File: src/rtl/pic_frame_streamer_pkg.sv
// pic_frame_streamer_pkg: shared widths, defaults, FSM encoding and brightness scaling.
package pic_frame_streamer_pkg;
  localparam int PIX_W = 24;
  localparam int LED_NUM_DEF = 64;
  localparam int PIC_NUM_DEF = 4;

  typedef enum logic [1:0] {S_IDLE, S_READ, S_WAIT, S_SEND} state_t;

  function automatic logic [7:0] scale_ch(input logic [7:0] ch, input logic [7:0] b);
    return 8'(({8'd0, ch} * ({8'd0, b} + 16'd1)) >> 8);
  endfunction

  function automatic logic [PIX_W-1:0] scale_pix(input logic [PIX_W-1:0] px, input logic [7:0] b);
    return {scale_ch(px[23:16], b), scale_ch(px[15:8], b), scale_ch(px[7:0], b)};
  endfunction
endpackage

File: src/rtl/pic_rom.sv
// pic_rom: 8x8 gesture icons (U green, D red, L blue, R white), {pic,index} address, 1-cycle read.
module pic_rom
  import pic_frame_streamer_pkg::*;
#(
  parameter int LED_NUM = LED_NUM_DEF,
  parameter int PIC_NUM = PIC_NUM_DEF,
  localparam int IW = $clog2(LED_NUM),
  localparam int PW = PIC_NUM > 1 ? $clog2(PIC_NUM) : 1
) (
  input  logic               clk_i,
  input  logic [PW+IW-1:0]   addr_i,
  output logic [PIX_W-1:0]   data_o
);
  function automatic logic [PIX_W-1:0] pix_fn(input int p, input int i);
    int r, c;
    r = i / 8;
    c = i % 8;
    return p == 0 ? ((((c == 1 || c == 6) && r >= 1 && r <= 6) || (r == 6 && c >= 1 && c <= 6)) ? 24'hFF0000 : 24'h0)
         : p == 1 ? (((c == 1 && r >= 1 && r <= 6) || ((r == 1 || r == 6) && c >= 1 && c <= 5) ||
                      (c == 6 && r >= 2 && r <= 5)) ? 24'h00FF00 : 24'h0)
         : p == 2 ? (((c == 1 && r >= 1 && r <= 6) || (r == 6 && c >= 1 && c <= 6)) ? 24'h0000FF : 24'h0)
         : p == 3 ? (((r == 0 && c <= 5) || r == 1 || c == 1 || (c == 6 && r >= 2 && r <= 3) || r == 4 ||
                      (r >= 5 && c == r)) ? 24'hFFFFFF : 24'h0)
         : 24'h0;
  endfunction

  int pic, idx;

  always_comb begin
    pic = int'(addr_i[PW+IW-1:IW]);
    idx = int'(addr_i[IW-1:0]);
  end

  always_ff @(posedge clk_i)
    data_o <= (pic >= PIC_NUM || idx >= LED_NUM) ? '0 : pix_fn(pic, idx);
endmodule

File: src/rtl/pic_frame_streamer.sv
// pic_frame_streamer: streams one brightness-scaled picture per frame_req over a valid/ready pixel port,
// optionally auto-cycling pictures every CYCLE_FRAMES frames.
module pic_frame_streamer
  import pic_frame_streamer_pkg::*;
#(
  parameter int LED_NUM = LED_NUM_DEF,
  parameter int PIC_NUM = PIC_NUM_DEF,
  parameter int CYCLE_FRAMES = 60,
  localparam int IW = $clog2(LED_NUM),
  localparam int PW = PIC_NUM > 1 ? $clog2(PIC_NUM) : 1,
  localparam int CW = $clog2(CYCLE_FRAMES + 1)
) (
  input  logic             sys_clk,
  input  logic             sys_rst_n,
  input  logic [PW-1:0]    pic_sel,
  input  logic             pic_sel_vld,
  input  logic             mode,
  input  logic [7:0]       bright,
  input  logic             frame_req,
  output logic [PIX_W-1:0] pix_data,
  output logic             pix_vld,
  input  logic             pix_rdy,
  output logic             pix_last,
  output logic             busy,
  output logic             frame_done,
  output logic [PW-1:0]    cur_pic
);
  localparam logic [PW-1:0] PIC_MAX = PW'(PIC_NUM - 1);
  localparam logic [IW-1:0] IDX_LAST = IW'(LED_NUM - 1);
  localparam logic [CW-1:0] CNT_LAST = CW'(CYCLE_FRAMES - 1);

  state_t           state_q;
  logic [IW-1:0]    idx_q;
  logic [PW-1:0]    pic_f_q, cur_pic_q, cur_pic_d;
  logic [7:0]       bright_f_q;
  logic [CW-1:0]    cnt_q, cnt_d;
  logic [PIX_W-1:0] pix_data_q, rom_data;
  logic             pix_vld_q, pix_last_q, hs, adv;

  pic_rom #(.LED_NUM(LED_NUM), .PIC_NUM(PIC_NUM)) u_rom (
    .clk_i (sys_clk),
    .addr_i({pic_f_q, idx_q}),
    .data_o(rom_data)
  );

  assign hs = state_q == S_SEND && pix_rdy;
  assign frame_done = hs && pix_last_q;
  assign adv = mode && frame_done && cnt_q == CNT_LAST;

  // An explicit selection overrides a coinciding auto advance; the advance still clears the counter.
  always_comb begin
    cur_pic_d = pic_sel_vld ? (pic_sel > PIC_MAX ? '0 : pic_sel)
              : adv ? (cur_pic_q == PIC_MAX ? '0 : cur_pic_q + 1'b1) : cur_pic_q;
    cnt_d = !mode ? '0 : !frame_done ? cnt_q : cnt_q == CNT_LAST ? '0 : cnt_q + 1'b1;
  end

  always_ff @(posedge sys_clk or negedge sys_rst_n)
    if (!sys_rst_n) begin
      state_q    <= S_IDLE;
      idx_q      <= '0;
      pic_f_q    <= '0;
      bright_f_q <= '0;
      cur_pic_q  <= '0;
      cnt_q      <= '0;
      pix_data_q <= '0;
      pix_vld_q  <= 1'b0;
      pix_last_q <= 1'b0;
    end else begin
      cur_pic_q <= cur_pic_d;
      cnt_q     <= cnt_d;
      case (state_q)
        S_IDLE: if (frame_req) begin
          state_q    <= S_READ;
          idx_q      <= '0;
          pic_f_q    <= cur_pic_q;
          bright_f_q <= bright;
        end
        S_READ: state_q <= S_WAIT;
        S_WAIT: begin
          state_q    <= S_SEND;
          pix_vld_q  <= 1'b1;
          pix_data_q <= scale_pix(rom_data, bright_f_q);
          pix_last_q <= idx_q == IDX_LAST;
        end
        S_SEND: if (pix_rdy) begin
          state_q    <= pix_last_q ? S_IDLE : S_READ;
          idx_q      <= pix_last_q ? '0 : idx_q + 1'b1;
          pix_vld_q  <= 1'b0;
          pix_last_q <= 1'b0;
        end
        default: state_q <= S_IDLE;
      endcase
    end

  assign pix_data = pix_data_q;
  assign pix_vld  = pix_vld_q;
  assign pix_last = pix_last_q;
  assign busy     = state_q != S_IDLE;
  assign cur_pic  = cur_pic_q;
endmodule
File: config.mk
export PLATFORM = asap7
export DESIGN_NAME = pic_frame_streamer
export DESIGN_NICKNAME = d
export VERILOG_FILES = /design/src/rtl/pic_frame_streamer_pkg.sv /design/src/rtl/pic_rom.sv /design/src/rtl/pic_frame_streamer.sv
export SDC_FILE = /design/constraint.sdc
export NUM_CORES = 1
export LEC_CHECK = 0
export ABC_AREA = 0
export BUFFER_PORTS_ARGS = -buffer_cell BUFx2_ASAP7_75t_R
export CELL_PAD_IN_SITES_DETAIL_PLACEMENT = 0
export CELL_PAD_IN_SITES_GLOBAL_PLACEMENT = 1
export CORE_ASPECT_RATIO = 1.1
export CORE_MARGIN = 1.2
export CORE_UTILIZATION = 34
export CORNER = BC
export DETAILED_ROUTE_END_ITERATION = 8
export PLACE_DENSITY = 0.59
export SLEW_MARGIN = 20
export SYNTH_ARGS = -nofsm -noshare
export SYNTH_HDL_FRONTEND = slang
export SYNTH_SLANG_ARGS = --single-unit
File: constraint.sdc
# times in ps, capacitances in fF
create_clock -name sys_clk -period 737 [get_ports sys_clk]
set_input_delay 73.7 -clock sys_clk [delete_from_list [all_inputs] [get_ports sys_clk]]
set_output_delay 73.7 -clock sys_clk [all_outputs]
set_load 1 [all_outputs]
==> metrics.md <==
| Metric | Value |
|---|---|
| Synth Instances | `925` |
| CP peak stage delay | `58 ps` |
| Crit-path cells | `OR5x1, OR2x2, AND2x2, OR2x2, NOR2x1, FAx1, INVx1, XNOR2x2, XNOR2x2, FAx1, INVx1, FAx1, XNOR2x2, OR3x1, OA21x2, OA21x2, OA21x2, OA22x2, MAJx2, OA21x2, XNOR2x2, OA21x2` |
| Ports | `46` |
| RSZ-0062 raised after global routing | `no` |
| TritonRoute pass-1 iters | `4` |
| Max Root-Sink Buffers | `2` |
| Final Cycle Share | `89.5%` |
| Slew margin rel. | `41.9%` |
| Mapped cell area | `113 sq um` |
| Post-Route WL | `2480 um` |
| Hold_buf cts | `0` |
| Hold Violations, Final | `0` |
| Setup_tns | `0 ps` |
| Max Clock Freq | `1.52 GHz` |
| CTS buffer count | `5` |
| Buf/Inv on CP | `2` |
| Antenna diodes | `0` |
| Worst-margin pin slew | `186 ps` |
| Vias in the first global route | `7,198` |
| YS warnings | `1` |
| Dominant synthesized flop cell | `DFFASRHQNx1` |
| Required time worst endpoint | `773 ps` |
| Number of cell rows | `70` |
| Final setup violation count | `0` |
| Grt peak-use layer | `M2` |
| CP delay by family, top | `simple AND/OR/NAND/NOR gates` |
| WL per Instance | `2.19 um` |
| Initial core utilization | `34.5%` |
| Synth cell types | `39` |
| Pin count of the biggest net entering global routing | `53` |
| Clk root buf | `BUFx4` |
| Worst Path Class, Setup | `reg2reg` |
| Routing usage on M4 | `1.38%` |
| GP Congestion | `0.556` |
| Initial DRC Count | `175` |
| TritonCTS clock tree | `built` |
| Die ar. | `424 sq um` |
| Critical Path Fanout Max | `11` |
| M2 Use GR | `17.1%` |
| DRT antenna net count | `0` |
| # Max-Cap Violations | `0` |
| Startpoint types | `flop` |
| Post-CTS setup buffer count | `0` |
| Core ar. | `327 sq um` |
| Fin crit period | `660 ps` |
| Port Buffer Count | `45` |
| GRT Overall Usage | `7.18%` |
| Seq/Total Area, Yosys | `18.3%` |
| M3 Usage GRT | `15.2%` |
| Commonest non-fill, non-tap cells in the layout | `126 x INVx1, 83 x XNOR2x2, 71 x AO21x1` |
| CTS-repair resized insts | `0` |
| Max Slew Vio Count | `0` |
| Avg Inst Size Synth | `0.122 sq um` |
| CP arrival | `696 ps` |
| H-tree Lvls | `2` |
| Clk slew on worst S/H paths | `26 ps` |
| Vert. Die Dim | `21.5 um` |
| First-pass GRT wire length | `3880 um` |
| Via count | `8,027` |
| Layout cell share with drive strength beyond 1 | `39.9%` |
| Most frequent CP cell | `OA21x2` |
| Remaining Overflow, GRT | `0` |
| DR DRC count | `0` |
| Final clock skew | `4.39 ps` |
| Clock sinks | `55` |
| Area grow syn2layout | `6.97%` |
| Worst hold path type | `in2reg` |
| Die Wd | `19.7 um` |
| Clock latency at the later pin of the worst-skew pair | `49 ps` |
| Final nets | `1,060` |
| Outcome | `finished clean` |
| Crit end category | `flop` |
| Count of state elements after synthesis | `55` |
| Post-DP HPWL | `2030 um` |
| Post-synth ARST share | `94.5%` |
| Vias/cell | `7.08` |
| Critical-path top delay cell | `OR5x1` |
| Most common cell after layout, fill and taps aside | `INVx1` |
[metrics by stage]
stage | std cells | setup WS (ps) | utilization, % | hold slack [ps] | cell area [sq um]
2_1_floorplan | 976 | 93.8 | - | 37.2 | 115
3_5_place_dp | 1126 | 79.9 | 36.6 | 38.9 | 120
4_1_cts | 1134 | 75.0 | 36.9 | 33.0 | 120
5_1_grt | 1134 | 51.5 | 36.9 | 32.8 | 120
6_report | 1134 | 77.2 | 36.9 | 35.4 | 120
3_3_place_gp | 1126 | 87.1 | 36.6 | 38.9 | 120
[worst paths after layout]
path / endpoint / slack (ps) / cells past startpoint / startpoint
max in group asynchronous: pix_data[12]$_DFFE_PN0P_ / 641 / 1 / sys_rst_n
setup reg to reg: pix_data[6]$_DFFE_PN0P_ / 77 / 22 / bright_f_q[4]$_DFFE_PN0P_
hold reg to reg: pix_data[23]$_DFFE_PN0P_ / 39 / 1 / pix_data[23]$_DFFE_PN0P_
setup / recovery: pix_data[6]$_DFFE_PN0P_ / 77 / 22 / bright_f_q[4]$_DFFE_PN0P_
hold / removal: bright_f_q[4]$_DFFE_PN0P_ / 35 / 2 / bright[4]
min in group asynchronous: pix_last$_DFFE_PN0P_ / 55 / 1 / sys_rst_n
[cells in the mapped netlist, types with 38 or more instances]
master       instances  share of area [%]
AND2x2              38                3.0
AO21x1              71                5.5
BUFx2               39                2.5
DFFASRHQNx1         52                 18
FAx1                51                9.3
INVx1              126                4.9
MAJx2               50                5.8
NOR2x1              59                4.6
OA21x2              57                5.2
OR2x2               39                3.0
XNOR2x2             83                 12
[final cells by class]
cell class                      count  area (sq um)
Fill cell                        1715           206
Multi-Input combinational cell    699          83.0
Sequential cell                    55          20.6
Inverter                          126          5.51
Tap cell                          140          4.08
Timing Repair Buffer               54          4.07
Tie cell                           52          2.27
Clock buffer                        5         0.510
Clock inverter                      3         0.292
[state kept, by name, summed over array words and instances, names as in the netlist]
name and cells:
pix_last 1, u_rom.data_o 3, cnt_q 6, cur_pic 2
state_q 2, idx_q 6, pic_f_q 2, pix_data 24
pix_vld 1, bright_f_q 8
[cells by family (layout without fill, tap and decap cells)]
family          count (synthesis)  after routing  synth area share [%]
simple gates                  276            276                  22.1
compound gates                202            202                  19.5
flops                          55             55                  18.3
buf+inv                       170            188                  7.86
fa+ha+maj                     101            101                  15.1
xor+xnor                      120            120                  17.1
other cells                     1             52                0.0389
[layer usage]
layer / vias to the layer above / routed length [um]
M2: 4700 / 1040
M4: 22 / 137
M1: 3039 / -
M6: 0 / 0
M7: - / 0
M3: 266 / 1280
M5: 0 / 27
Power is left out: the tool's default activity adds up to more than one toggle a clock period on the data nets, which glitch-free logic cannot reach.
